<file path="src/rtl/mem_arbiter_if.sv">
// Bus bundle between the fetch/data requesters, the arbiter and the single-port memory.
// The slave modport is the arbiter's view; master is the requester/memory side.
interface mem_arbiter_if #(
  parameter int DATA_W = 16,
  parameter int ADDR_W = 16
);
  logic              if_req;
  logic [ADDR_W-1:0] if_addr;
  logic              if_ack;
  logic [DATA_W-1:0] if_rdata;
  logic              if_err;

  logic              dm_req;
  logic              dm_we;
  logic [ADDR_W-1:0] dm_addr;
  logic [DATA_W-1:0] dm_wdata;
  logic              dm_ack;
  logic [DATA_W-1:0] dm_rdata;
  logic              dm_err;

  logic [ADDR_W-1:0] mem_addr;
  logic [DATA_W-1:0] mem_wdata;
  logic              mem_write;
  logic [DATA_W-1:0] mem_rdata;

  modport slave (
    input  if_req, if_addr,
    output if_ack, if_rdata, if_err,
    input  dm_req, dm_we, dm_addr, dm_wdata,
    output dm_ack, dm_rdata, dm_err,
    output mem_addr, mem_wdata, mem_write,
    input  mem_rdata
  );

  modport master (
    output if_req, if_addr,
    input  if_ack, if_rdata, if_err,
    output dm_req, dm_we, dm_addr, dm_wdata,
    input  dm_ack, dm_rdata, dm_err,
    input  mem_addr, mem_wdata, mem_write,
    output mem_rdata
  );
endinterface

</file>
<file path="src/rtl/mem_arbiter.sv">
// Shares a single-port registered-read memory between the fetch port and the data port.
// One access at a time: IDLE -> ACCESS -> [RDWAIT] -> RESP -> IDLE, all outputs registered.
module mem_arbiter #(
  parameter int DATA_W    = 16,
  parameter int ADDR_W    = 16,
  parameter int MEM_DEPTH = 257,
  parameter int FIXED_PRI = 0
) (
  input  logic clock,
  input  logic reset,
  mem_arbiter_if.slave bus,
  output logic busy
);

  typedef enum logic [1:0] {IDLE, ACCESS, RDWAIT, RESP} state_t;

  localparam logic [ADDR_W:0] DEPTH_L = (ADDR_W+1)'(MEM_DEPTH);

  state_t            state, state_n;
  logic              grant_dm, grant_dm_n;
  logic              we_q, we_n;
  logic              last_dm, last_dm_n;
  logic              busy_n;

  logic              if_ack_q, if_ack_n;
  logic [DATA_W-1:0] if_rdata_q, if_rdata_n;
  logic              if_err_q, if_err_n;
  logic              dm_ack_q, dm_ack_n;
  logic [DATA_W-1:0] dm_rdata_q, dm_rdata_n;
  logic              dm_err_q, dm_err_n;
  logic [ADDR_W-1:0] mem_addr_q, mem_addr_n;
  logic [DATA_W-1:0] mem_wdata_q, mem_wdata_n;
  logic              mem_write_q, mem_write_n;

  logic              pick_dm;
  logic [ADDR_W-1:0] sel_addr;
  logic              sel_we;

  always_ff @(posedge clock) begin
    if (reset) begin
      state       <= IDLE;
      grant_dm    <= 1'b0;
      we_q        <= 1'b0;
      last_dm     <= 1'b0;
      busy        <= 1'b0;
      if_ack_q    <= 1'b0;
      if_rdata_q  <= '0;
      if_err_q    <= 1'b0;
      dm_ack_q    <= 1'b0;
      dm_rdata_q  <= '0;
      dm_err_q    <= 1'b0;
      mem_addr_q  <= '0;
      mem_wdata_q <= '0;
      mem_write_q <= 1'b0;
    end else begin
      state       <= state_n;
      grant_dm    <= grant_dm_n;
      we_q        <= we_n;
      last_dm     <= last_dm_n;
      busy        <= busy_n;
      if_ack_q    <= if_ack_n;
      if_rdata_q  <= if_rdata_n;
      if_err_q    <= if_err_n;
      dm_ack_q    <= dm_ack_n;
      dm_rdata_q  <= dm_rdata_n;
      dm_err_q    <= dm_err_n;
      mem_addr_q  <= mem_addr_n;
      mem_wdata_q <= mem_wdata_n;
      mem_write_q <= mem_write_n;
    end
  end

  always_comb begin
    state_n     = state;
    grant_dm_n  = grant_dm;
    we_n        = we_q;
    last_dm_n   = last_dm;
    if_ack_n    = 1'b0;
    if_rdata_n  = if_rdata_q;
    if_err_n    = if_err_q;
    dm_ack_n    = 1'b0;
    dm_rdata_n  = dm_rdata_q;
    dm_err_n    = dm_err_q;
    mem_addr_n  = mem_addr_q;
    mem_wdata_n = mem_wdata_q;
    mem_write_n = 1'b0;
    pick_dm     = 1'b0;
    sel_addr    = '0;
    sel_we      = 1'b0;

    case (state)
      IDLE: begin
        if (bus.if_req || bus.dm_req) begin
          // Conflict goes to DM under fixed priority, else to whichever port did not win last.
          pick_dm    = bus.dm_req && (!bus.if_req || (FIXED_PRI != 0) || !last_dm);
          sel_addr   = pick_dm ? bus.dm_addr : bus.if_addr;
          sel_we     = pick_dm && bus.dm_we;
          grant_dm_n = pick_dm;
          last_dm_n  = pick_dm;
          we_n       = sel_we;
          if ({1'b0, sel_addr} < DEPTH_L) begin
            state_n     = ACCESS;
            mem_addr_n  = sel_addr;
            mem_wdata_n = sel_we ? bus.dm_wdata : '0;
            mem_write_n = sel_we;
          end else begin
            state_n = RESP;
            if (pick_dm) begin
              dm_ack_n   = 1'b1;
              dm_err_n   = 1'b1;
              dm_rdata_n = '0;
            end else begin
              if_ack_n   = 1'b1;
              if_err_n   = 1'b1;
              if_rdata_n = '0;
            end
          end
        end
      end
      ACCESS: begin
        if (we_q) begin
          state_n    = RESP;
          dm_ack_n   = 1'b1;
          dm_err_n   = 1'b0;
          dm_rdata_n = '0;
        end else begin
          state_n = RDWAIT;
        end
      end
      RDWAIT: begin
        state_n = RESP;
        if (grant_dm) begin
          dm_ack_n   = 1'b1;
          dm_err_n   = 1'b0;
          dm_rdata_n = bus.mem_rdata;
        end else begin
          if_ack_n   = 1'b1;
          if_err_n   = 1'b0;
          if_rdata_n = bus.mem_rdata;
        end
      end
      RESP: state_n = IDLE;
      default: state_n = IDLE;
    endcase

    busy_n = (state_n != IDLE);
  end

  assign bus.if_ack    = if_ack_q;
  assign bus.if_rdata  = if_rdata_q;
  assign bus.if_err    = if_err_q;
  assign bus.dm_ack    = dm_ack_q;
  assign bus.dm_rdata  = dm_rdata_q;
  assign bus.dm_err    = dm_err_q;
  assign bus.mem_addr  = mem_addr_q;
  assign bus.mem_wdata = mem_wdata_q;
  assign bus.mem_write = mem_write_q;

endmodule

</file>
<file path="src/flat_wrapper.sv">
// flat-port wrapper written by rule: the top's interface ports become plain ports
module mem_arbiter_flat 
#(
  parameter int DATA_W    = 16,
  parameter int ADDR_W    = 16,
  parameter int MEM_DEPTH = 257,
  parameter int FIXED_PRI = 0
)
  (clock, reset, busy, bus_if_req, bus_if_addr, bus_if_ack, bus_if_rdata, bus_if_err, bus_dm_req, bus_dm_we, bus_dm_addr, bus_dm_wdata, bus_dm_ack, bus_dm_rdata, bus_dm_err, bus_mem_addr, bus_mem_wdata, bus_mem_write, bus_mem_rdata);
  mem_arbiter_if #(.DATA_W(DATA_W), .ADDR_W(ADDR_W)) bus_i ();
  input  logic clock;
  input  logic reset;
  output logic busy;
  input wire logic [$bits(bus_i.if_req)-1:0] bus_if_req;
  input wire logic [$bits(bus_i.if_addr)-1:0] bus_if_addr;
  output wire logic [$bits(bus_i.if_ack)-1:0] bus_if_ack;
  output wire logic [$bits(bus_i.if_rdata)-1:0] bus_if_rdata;
  output wire logic [$bits(bus_i.if_err)-1:0] bus_if_err;
  input wire logic [$bits(bus_i.dm_req)-1:0] bus_dm_req;
  input wire logic [$bits(bus_i.dm_we)-1:0] bus_dm_we;
  input wire logic [$bits(bus_i.dm_addr)-1:0] bus_dm_addr;
  input wire logic [$bits(bus_i.dm_wdata)-1:0] bus_dm_wdata;
  output wire logic [$bits(bus_i.dm_ack)-1:0] bus_dm_ack;
  output wire logic [$bits(bus_i.dm_rdata)-1:0] bus_dm_rdata;
  output wire logic [$bits(bus_i.dm_err)-1:0] bus_dm_err;
  output wire logic [$bits(bus_i.mem_addr)-1:0] bus_mem_addr;
  output wire logic [$bits(bus_i.mem_wdata)-1:0] bus_mem_wdata;
  output wire logic [$bits(bus_i.mem_write)-1:0] bus_mem_write;
  input wire logic [$bits(bus_i.mem_rdata)-1:0] bus_mem_rdata;
  assign bus_i.if_req = bus_if_req;
  assign bus_i.if_addr = bus_if_addr;
  assign bus_if_ack = bus_i.if_ack;
  assign bus_if_rdata = bus_i.if_rdata;
  assign bus_if_err = bus_i.if_err;
  assign bus_i.dm_req = bus_dm_req;
  assign bus_i.dm_we = bus_dm_we;
  assign bus_i.dm_addr = bus_dm_addr;
  assign bus_i.dm_wdata = bus_dm_wdata;
  assign bus_dm_ack = bus_i.dm_ack;
  assign bus_dm_rdata = bus_i.dm_rdata;
  assign bus_dm_err = bus_i.dm_err;
  assign bus_mem_addr = bus_i.mem_addr;
  assign bus_mem_wdata = bus_i.mem_wdata;
  assign bus_mem_write = bus_i.mem_write;
  assign bus_i.mem_rdata = bus_mem_rdata;
  mem_arbiter #(.DATA_W(DATA_W), .ADDR_W(ADDR_W), .MEM_DEPTH(MEM_DEPTH), .FIXED_PRI(FIXED_PRI)) u_core (.clock(clock), .reset(reset), .bus(bus_i), .busy(busy));
endmodule
</file>
<file path="config.mk">
export PLATFORM = ihp-sg13g2
export DESIGN_NAME = mem_arbiter_flat
export DESIGN_NICKNAME = d
export VERILOG_FILES = /design/src/rtl/mem_arbiter_if.sv /design/src/rtl/mem_arbiter.sv /design/src/flat_wrapper.sv
export SDC_FILE = /design/constraint.sdc
export NUM_CORES = 1
export LEC_CHECK = 0
export BUFFER_PORTS_ARGS = -buffer_cell sg13g2_buf_4
export CORE_ASPECT_RATIO = 0.9
export CORE_MARGIN = 30
export CORE_UTILIZATION = 47
export CTS_BUF_LIST = sg13g2_buf_8
export CTS_CLUSTER_DIAMETER = 80
export DETAILED_ROUTE_END_ITERATION = 7
export PLACE_DENSITY = 0.76
export SLEW_MARGIN = 20
export SYNTH_ARGS = -nofsm -noshare
export SYNTH_HDL_FRONTEND = slang
export SYNTH_SLANG_ARGS = --single-unit
</file>
<file path="constraint.sdc">
create_clock -name clock -period 1.25 [get_ports clock]
set_input_delay 0.25 -clock clock [delete_from_list [all_inputs] [get_ports clock]]
set_output_delay 0.25 -clock clock [all_outputs]
set_load 0.1 [all_outputs]
</file>
==> impl_metrics.toml, run 1 <==
[status]
status = "complete, but fails checks"
violations = "max-fanout violations"

[global_routing]
first_global_vias = 3467
antenna_found_initial = 0
grt_usage = 0.06846
grt_remaining_overflow = 0
grt_max_degree = 17
grt_pass1_wl_um = 24500

[setup_path]
worstSetupStartpointType = "register"
cp-end-kind = "register"
arrival_ns = 1.29
critPathSlowestCell = "dfrbpq_1"
required_ns = 1.36
path_cells = "nor2_2 -> buf_1 -> and3_1 -> o21ai_1 -> nand2_2 -> buf_4 -> mux2_1"
crit_type = "reg -> reg"
worstPathMaxFanout = 8
max_stage_delay_ns = 0.21

[pwr]
leakagePower_nw = 309.0
power.total_mw = 6.235
p_comb_frac = 0.186
p_per_area_nw_per_um2 = 619.0
pwr-share-seq = 0.552
pwr-share-clk = 0.262
switching_share = 0.2236
netSwitchingPower_mw = 1.394
internal_power_mw = 4.841
peakVddDrop_mv = 13.23

[floorplan]
die_w_um = 186.2
fp.dieH_um = 173.6
core_area_um2 = 13790
die-area_um2 = 32310
n_tap_cell = 0
initial_core_util = 0.4884
fp-row-count = 29
ios = 139

[logic_synthesis]
synth_area_per_cell_um2 = 18.86
syn_inst = 357
synth_top_area_frac = 0.5385
yosys_warnings = 1
netlist_top_cells_area = "dfrbpq_1, mux2_1, nor2b_1, and2_1, a21o_1"
synth_seq_cells = 74
synth_cell_type_count = 29
yosysTopAreaCell = "dfrbpq_1"
synth_seq_area_share = 0.5385
netlist_area_um2 = 6733

[layout]
area_delta_synth_final_pct = 49.61
final_cell_mix = "buf_4, dfrbpq_1, tiehi"
drive_gt1_frac = 0.3037
layout_commonest_cell = "buf_4"
design_area_um2 = 10070
antenna_cells = 0
nets = 694

[sta]
finClkSkew_ns = 0.006095
setup_viol = 0
drv_fanout = 1
max_freq_mhz = 845.1
slew_violations = 0
rsz0062_at_grt = "false"
hold_viol_final = 0
fin_crit_sh = 0.9467
layout_min_cycle_time_ns = 1.183
tightest_slew_ns = 0.2118
slew_headroom = 0.9155

[job]
drv_cap = 0

[drt]
avgViaCountPerCell = 5.134
drc = 0
drtIter0Drc = 138
num_vias = 3229
drtPass1Iterations = 4
drt-wirelength-per-cell_um = 26.24
drt_wl_total_um = 16500
ant_nets = 0

[clocking]
htree_levels = 4
clock-sinks = 74
cts_tree = "done"
numCtsBuffers = 17
cts_buffer_depth = 2
clockRootBuffer = "buf_8"
ctsHoldBuffers = 0
cts.clk_slew.worst_paths_ns = 0.03
clk_latency_ns = 0.22

[placed_design]
placed_area_um2 = 9629
port_buffers = 138
gp_congestion = 0.5885
place_hpwl_um = 13970

[worst_hold_path]
hold_path_class = "in -> reg"
## critical path, delay by kind of cell, from the launching register on
kind	cells	cell delay, ns
and+or+nand+nor	3	0.31
DFF	1	0.21
AOI/OAI and AO/OA	1	0.10
muxes	1	0.17
buffers and inverters	2	0.27
## registers in the layout (all words and copies together) (netlist names)
signal / cells
u_core.busy: 1
u_core.bus.if_rdata: 16
u_core.bus.dm_err: 1
u_core.we_q: 1
u_core.bus.mem_wdata: 16
u_core.grant_dm: 1
u_core.bus.mem_write: 1
u_core.bus.dm_rdata: 16
u_core.bus.if_ack: 1
u_core.state: 2
u_core.bus.mem_addr: 16
u_core.bus.if_err: 1
u_core.bus.dm_ack: 1
## layer usage
| layer | routed length [µm] | vias to the layer above | track usage |
|---|---|---|---|
| Metal1 | - | 1751 | - |
| Metal2 | 8523 | 1415 | 0.1660 |
| Metal3 | 7634 | 57 | 0.1125 |
| Metal4 | 319 | 6 | 0 |
| Metal5 | 27 | - | 0 |
## metrics by stage
| stage | hold WS (ns) | setup TNS (ns) | instances | setup WS [ns] | util |
|---|---|---|---|---|---|
| 6_report | 0.2369 | 0 | 629 | 0.06664 | 0.7307 |
| 2_1_floorplan | 0.2890 | -0.09288 | 430 | -0.009291 | - |
| 4_1_cts | 0.2231 | 0 | 629 | 0.01268 | 0.7299 |
| 3_3_place_gp | 0.2672 | -2.013 | 606 | -0.06625 | 0.6985 |
| 5_1_grt | 0.2321 | 0 | 629 | 0.003668 | 0.7307 |
| 3_5_place_dp | 0.2668 | -3.003 | 606 | -0.1052 | 0.6985 |
## synthesized netlist by cell type
| master | count |
|---|---|
| tiehi | 1 |
| or2_1 | 2 |
| a21oi_1 | 18 |
| nand3_1 | 9 |
| nor4_2 | 8 |
| and2_1 | 35 |
| mux2_1 | 41 |
| dfrbpq_1 | 74 |
| nor2b_1 | 36 |
| inv_1 | 26 |
| buf_8 | 3 |
| a21oi_2 | 2 |
| a21o_1 | 16 |
| buf_4 | 2 |
| a22oi_1 | 17 |
| nand2b_1 | 3 |
| nand4_1 | 2 |
| nor2_2 | 1 |
| or3_1 | 1 |
| or4_1 | 2 |
| buf_2 | 3 |
| buf_1 | 14 |
| nor2_1 | 3 |
| and3_1 | 4 |
| a221oi_1 | 1 |
| o21ai_1 | 13 |
| nor3_1 | 12 |
| nand2_1 | 4 |
| nand2_2 | 4 |
## final timing paths
check	from	to	slack, ns	cells past startpoint
max	u_core.state[0]$_SDFF_PP0_	u_core.bus.dm_rdata[8]$_SDFFE_PP0P_	0.07	7
min	bus_dm_we	u_core.we_q$_SDFFE_PP0P_	0.24	3
max reg2reg	u_core.state[0]$_SDFF_PP0_	u_core.bus.dm_rdata[8]$_SDFFE_PP0P_	0.07	7
min reg2reg	u_core.bus.mem_addr[14]$_SDFFE_PP0P_	u_core.bus.mem_addr[14]$_SDFFE_PP0P_	0.28	2
## what timing repair did
| item | CTS | global route |
|---|---|---|
| resized for setup | 0 | 4 |
| setup endpoints to repair | 0 | 21 |
| setup buffers | 0 | 0 |
## cell families after synthesis
family,after synthesis,share of synthesized area
other,1,0.001078
flip-flops,74,0.5385
multiplexers,41,0.1105
buffers and inverters,48,0.05498
AO/OA/AOI/OAI,67,0.1058
AND/OR/NAND/NOR,126,0.1892
## area by class of cell
cell class | count | area [µm²]
tie | 74 | 537.1
sequential | 74 | 3625
timing repair buffer | 198 | 2595
fill | 638 | 3712
multi-input combinational | 234 | 2742
clock inverter | 6 | 32.66
clock buffer | 17 | 401.0
inverter | 26 | 141.5
## power groups by stage
stage / Sequential, mW / Clock [mW] / Combinational [mW]
after floorplan: 3.83 / 0 / 0.365
after CTS: 3.44 / 1.67 / 1.16
after global placement: 3.47 / 0 / 1.14
final: 3.44 / 1.63 / 1.16
after global routing: 3.45 / 1.75 / 1.23
after detailed placement: 3.47 / 0 / 1.16
No activity file was read; power rests on OpenSTA's default activity.
==> run 2: changes to the inputs <==
--- a/config.mk
+++ b/config.mk
@@ -12,6 +12,7 @@
 export CTS_BUF_LIST = sg13g2_buf_8
 export CTS_CLUSTER_DIAMETER = 80
 export DETAILED_ROUTE_END_ITERATION = 7
+export MAX_ROUTING_LAYER = Metal4
 export PLACE_DENSITY = 0.76
 export SLEW_MARGIN = 20
 export SYNTH_ARGS = -nofsm -noshare
==> impl_metrics.toml, run 2 (synthesis results as in run 1) <==
[pwr]
leakagePower_nw = 309.0
power.total_mw = 6.234
p_per_area_nw_per_um2 = 618.7
peakVddDrop_mv = 13.23

[status]
status = "complete, but fails checks"
violations = "max-fanout violations"

[clocking]
clk_latency_ns = 0.23
ctsHoldBuffers = 0
numCtsBuffers = 17
cts_tree = "done"
cts.clk_slew.worst_paths_ns = 0.03
clockRootBuffer = "buf_8"
clock-sinks = 74
htree_levels = 4
cts_buffer_depth = 2

[setup_path]
arrival_ns = 1.29
cp-endpoint = "u_core.bus.dm_rdata[8]$_SDFFE_PP0P_"
crit_type = "reg -> reg"
r2r_slack_ns = 0.06
worstSetupStartpointType = "register"
reg2reg_to = "u_core.bus.dm_rdata[8]$_SDFFE_PP0P_"
r2r_start = "u_core.state[0]$_SDFF_PP0_"
crit_start = "u_core.state[0]$_SDFF_PP0_"
r2r_cells = 7
cp-end-kind = "register"
worstPathMaxFanout = 8
required_ns = 1.36

[drt]
drtIter0Drc = 135
avgViaCountPerCell = 5.083
num_vias = 3197
drtPass1Iterations = 4
drt_wl_total_um = 16520
drt-wirelength-per-cell_um = 26.26
drc = 0
ant_nets = 0

[layout]
drive_gt1_frac = 0.3052
layout_commonest_cell = "buf_4"
nets = 694
design_area_um2 = 10080
final_util = 0.7309
antenna_cells = 0
area_delta_synth_final_pct = 49.64
final_cell_mix = "buf_4, dfrbpq_1, tiehi"
finalNonFillerCells = 629

[sta]
fin_setup_tns_ns = 0
tightest_slew_ns = 0.2041
setup_viol = 0
fin_crit_sh = 0.9481
finClkSkew_ns = 0.007677
slew_violations = 0
drv_fanout = 1
slew_headroom = 0.9186
layout_min_cycle_time_ns = 1.185
max_freq_mhz = 843.8
hold_viol_final = 0
rsz0062_at_grt = "false"
fin_ws_ns = 0.06490
hold-worst-slack_ns = 0.2379

[placed_design]
port_buffers = 138
gp_congestion = 0.7378
dp_cells = 606
place_hpwl_um = 13970
placed_area_um2 = 9629
dp_worst_setup_slack_ns = -0.1052

[floorplan]
n_tap_cell = 0
initial_core_util = 0.4884
core_area_um2 = 13790
die_w_um = 186.2
ios = 139
fp.dieH_um = 173.6
fp-row-count = 29
die-area_um2 = 32310

[global_routing]
first_global_vias = 3499
grt_pass1_wl_um = 24600
gr-max-usage-layer = "Metal2"
grt_use_metal3 = 0.1126
grt_usage = 0.09423
grt_max_degree = 17
use_metal4 = 0
use_metal2 = 0.1658
antenna_found_initial = 0
grt_remaining_overflow = 0

[worst_hold_path]
hold_path_class = "in -> reg"
hold_start = "bus_dm_we"

[job]
drv_cap = 0
-- run 2: changes by cell type in the layout (fill, tap and decap cells not counted) --
cell and change:
buf_1 -1, buf_2 +1
-- run 2: per-layer routing --
metal   vias up  routed length (µm)
Metal2     1392                8658
Metal3       54                7628
Metal1     1751                   -
Metal4        0                 231
Metal5        -                   0
-- run 2: timing repair --
item	in CTS	in global routing
setup buffers	0	0
gates resized for setup	0	5
setup endpoints to repair	0	22
-- run 2: power by group --
| group | internal (mW) | total (mW) | switching (mW) |
|---|---|---|---|
| Sequential | 3.38 | 3.44 | 0.0584 |
| Clock | 1.00 | 1.63 | 0.631 |
| Combinational | 0.457 | 1.16 | 0.703 |
-- run 2: area by class of cell --
cell class | instances | area, µm²
multi-input combinational | 234 | 2742
clock inverter | 6 | 32.66
clock buffer | 17 | 401.0
inverter | 26 | 141.5
sequential | 74 | 3625
timing repair buffer | 198 | 2596
tie | 74 | 537.1
fill | 638 | 3710
-- run 2: worst max-delay path, stage by stage, from the launching register on --
cell	delay, ns
dfrbpq_1	0.21
nor2_2	0.08
buf_1	0.12
and3_1	0.14
o21ai_1	0.10
nand2_2	0.10
buf_4	0.15
mux2_1	0.17
-- run 2: worst min path at each step --
stage                                                 to  depth (start not counted)  slack, ns
global placement    u_core.bus.mem_addr[14]$_SDFFE_PP0P_                          2       0.27
detailed placement  u_core.bus.mem_addr[14]$_SDFFE_PP0P_                          2       0.27
CTS                             u_core.we_q$_SDFFE_PP0P_                          3       0.22
floorplan                       u_core.we_q$_SDFFE_PP0P_                          2       0.29
global route              u_core.bus.if_err$_SDFFE_PP0P_                          3       0.23
finish                          u_core.we_q$_SDFFE_PP0P_                          3       0.24
==> run 3: changes to the inputs <==
==> constraint.sdc (replaced) <==
create_clock -name clock -period 1.25 [get_ports clock]
set_input_delay 0.1875 -clock clock [delete_from_list [all_inputs] [get_ports clock]]
set_output_delay 0.1875 -clock clock [all_outputs]
set_load 0.1 [all_outputs]
==> impl_metrics.toml, run 3 (synthesis results as in run 1) <==
[global_routing]
grt_pass1_wl_um = 25200
grt_max_degree = 17
antenna_found_initial = 0
first_global_vias = 3608
grt_usage = 0.09688
grt_remaining_overflow = 0

[layout]
nets = 689
design_area_um2 = 10060
final_cell_mix = "buf_4, dfrbpq_1, tiehi"
area_delta_synth_final_pct = 49.42
antenna_cells = 0
layout_commonest_cell = "buf_4"
drive_gt1_frac = 0.3029

[setup_path]
path_depth = 7
worstSetupStartpointType = "register"
r2r_slack_ns = 0.1
path_cells = "nor2_2 -> buf_1 -> and3_1 -> o21ai_1 -> nand2_2 -> buf_4 -> mux2_1"
r2r_start = "u_core.state[0]$_SDFF_PP0_"
crit_start = "u_core.state[0]$_SDFF_PP0_"
cp-endpoint = "u_core.bus.dm_rdata[7]$_SDFFE_PP0P_"
path_buf_inv = 2
cp-end-kind = "register"
crit_type = "reg -> reg"
reg2reg_to = "u_core.bus.dm_rdata[7]$_SDFFE_PP0P_"
required_ns = 1.36
r2r_cells = 7
critPathSlowestCell = "dfrbpq_1"
max_stage_delay_ns = 0.18
crit_family = "simple AND/OR/NAND/NOR gates"
arrival_ns = 1.26
worstPathMaxFanout = 8

[floorplan]
die_w_um = 186.2
initial_core_util = 0.4884
core_area_um2 = 13790
ios = 139
n_tap_cell = 0
fp-row-count = 29
die-area_um2 = 32310
fp.dieH_um = 173.6

[sta]
slew_violations = 0
max_freq_mhz = 867.1
drv_fanout = 1
rsz0062_at_grt = "false"
hold_viol_final = 0
finClkSkew_ns = 0.003977
setup_viol = 0
fin_ws_ns = 0.09672
slew_headroom = 0.9183
layout_min_cycle_time_ns = 1.153
tightest_slew_ns = 0.2050
fin_crit_sh = 0.9226

[pwr]
netSwitchingPower_mw = 1.391
peakVddDrop_mv = 8.948
internal_power_mw = 4.851
leakagePower_nw = 315.6
p_comb_frac = 0.189
power.total_mw = 6.242
p_per_area_nw_per_um2 = 620.5
pwr-share-clk = 0.261
pwr-share-seq = 0.550
switching_share = 0.2229

[clocking]
clk_latency_ns = 0.22
cts_tree = "done"
cts_buffer_depth = 2
numCtsBuffers = 17
postCtsSetupBuffers = 0
htree_levels = 4
clock-sinks = 74
clockRootBuffer = "buf_8"
cts.clk_slew.worst_paths_ns = 0.03

[job]
drv_cap = 0

[placed_design]
placed_area_um2 = 9622
port_buffers = 138
place_hpwl_um = 14200
gp_congestion = 0.7389
dp_worst_setup_slack_ns = -0.06039

[drt]
drt-wirelength-per-cell_um = 26.83
drtPass1Iterations = 4
num_vias = 3165
ant_nets = 0
drt_wl_total_um = 16740
drc = 0
avgViaCountPerCell = 5.072
drtIter0Drc = 108

[status]
violations = "max-fanout violations"
status = "complete, but fails checks"

[worst_hold_path]
hold_path_class = "in -> reg"
==> run 3: cell count changes in the layout (fill, tap and decap cells not counted) <==
cell | before | now
buf_1 | 41 | 37
buf_2 | 8 | 7
nor2b_1 | 35 | 36
nand2_1 | 3 | 4
buf_4 | 142 | 141
nand2_2 | 5 | 4
buf_16 | 0 | 1
nor2b_2 | 1 | 0
==> run 3: worst min path at each step <==
| stage | startpoint | to | slack, ns | depth (start not counted) |
|---|---|---|---|---|
| finish | bus_dm_we | u_core.we_q$_SDFFE_PP0P_ | 0.15 | 3 |
| global route | bus_dm_we | u_core.we_q$_SDFFE_PP0P_ | 0.13 | 3 |
| CTS | bus_dm_we | u_core.we_q$_SDFFE_PP0P_ | 0.13 | 3 |
| detailed placement | u_core.bus.mem_addr[14]$_SDFFE_PP0P_ | u_core.bus.mem_addr[14]$_SDFFE_PP0P_ | 0.27 | 2 |
| global placement | u_core.bus.mem_addr[14]$_SDFFE_PP0P_ | u_core.bus.mem_addr[14]$_SDFFE_PP0P_ | 0.27 | 2 |
| floorplan | u_core.we_q$_SDFFE_PP0P_ | u_core.we_q$_SDFFE_PP0P_ | 0.29 | 2 |
==> run 3: area by class of cell <==
cell class	count	area, µm²
Clock inverter	6	32.66
Tie cell	74	537.1
Fill cell	628	3725
Multi-Input combinational cell	234	2734
Timing Repair Buffer	193	2589
Sequential cell	74	3625
Inverter	26	141.5
Clock buffer	17	401.0
==> run 3: worst min-delay path: cells and delay by family <==
family	cells	cell delay [ns]
buffers and inverters	1	0.06
AOI/OAI and AO/OA	1	0.05
and+or+nand+nor	1	0.04
==> run 3: power by group through the flow <==
stage	sequential, mW	combinational, mW	clock, mW
2_1_floorplan	3.83	0.365	0
3_3_place_gp	3.46	1.17	0
3_5_place_dp	3.46	1.18	0
4_1_cts	3.43	1.18	1.67
5_1_grt	3.44	1.25	1.75
6_report	3.43	1.18	1.63
==> run 3: per-layer routing <==
layer / vias to the layer above / wire length, µm / track usage / share of wire
Metal1: 1744 / - / - / -
Metal2: 1398 / 8599 / 0.1633 / 0.51
Metal3: 23 / 7994 / 0.1216 / 0.48
Metal4: 0 / 144 / 0 / 0.0086
Metal5: - / 0 / - / 0
==> run 3: per-stage QoR <==
step | util | instances | TNS [ns] | hold WS, ns
final | 0.7298 | 624 | 0 | 0.1497
after global routing | 0.7298 | 624 | 0 | 0.1268
after CTS | 0.7294 | 624 | 0 | 0.1327
after detailed placement | 0.6979 | 601 | -1.317 | 0.2713
after global placement | 0.6979 | 601 | -1.097 | 0.2696
after floorplan | - | 430 | 0 | 0.2890
==> run 3: timing repair <==
action	4_1_cts	5_1_grt
resized for setup	0	2
setup endpoints to repair	0	12
hold buffers	0	0
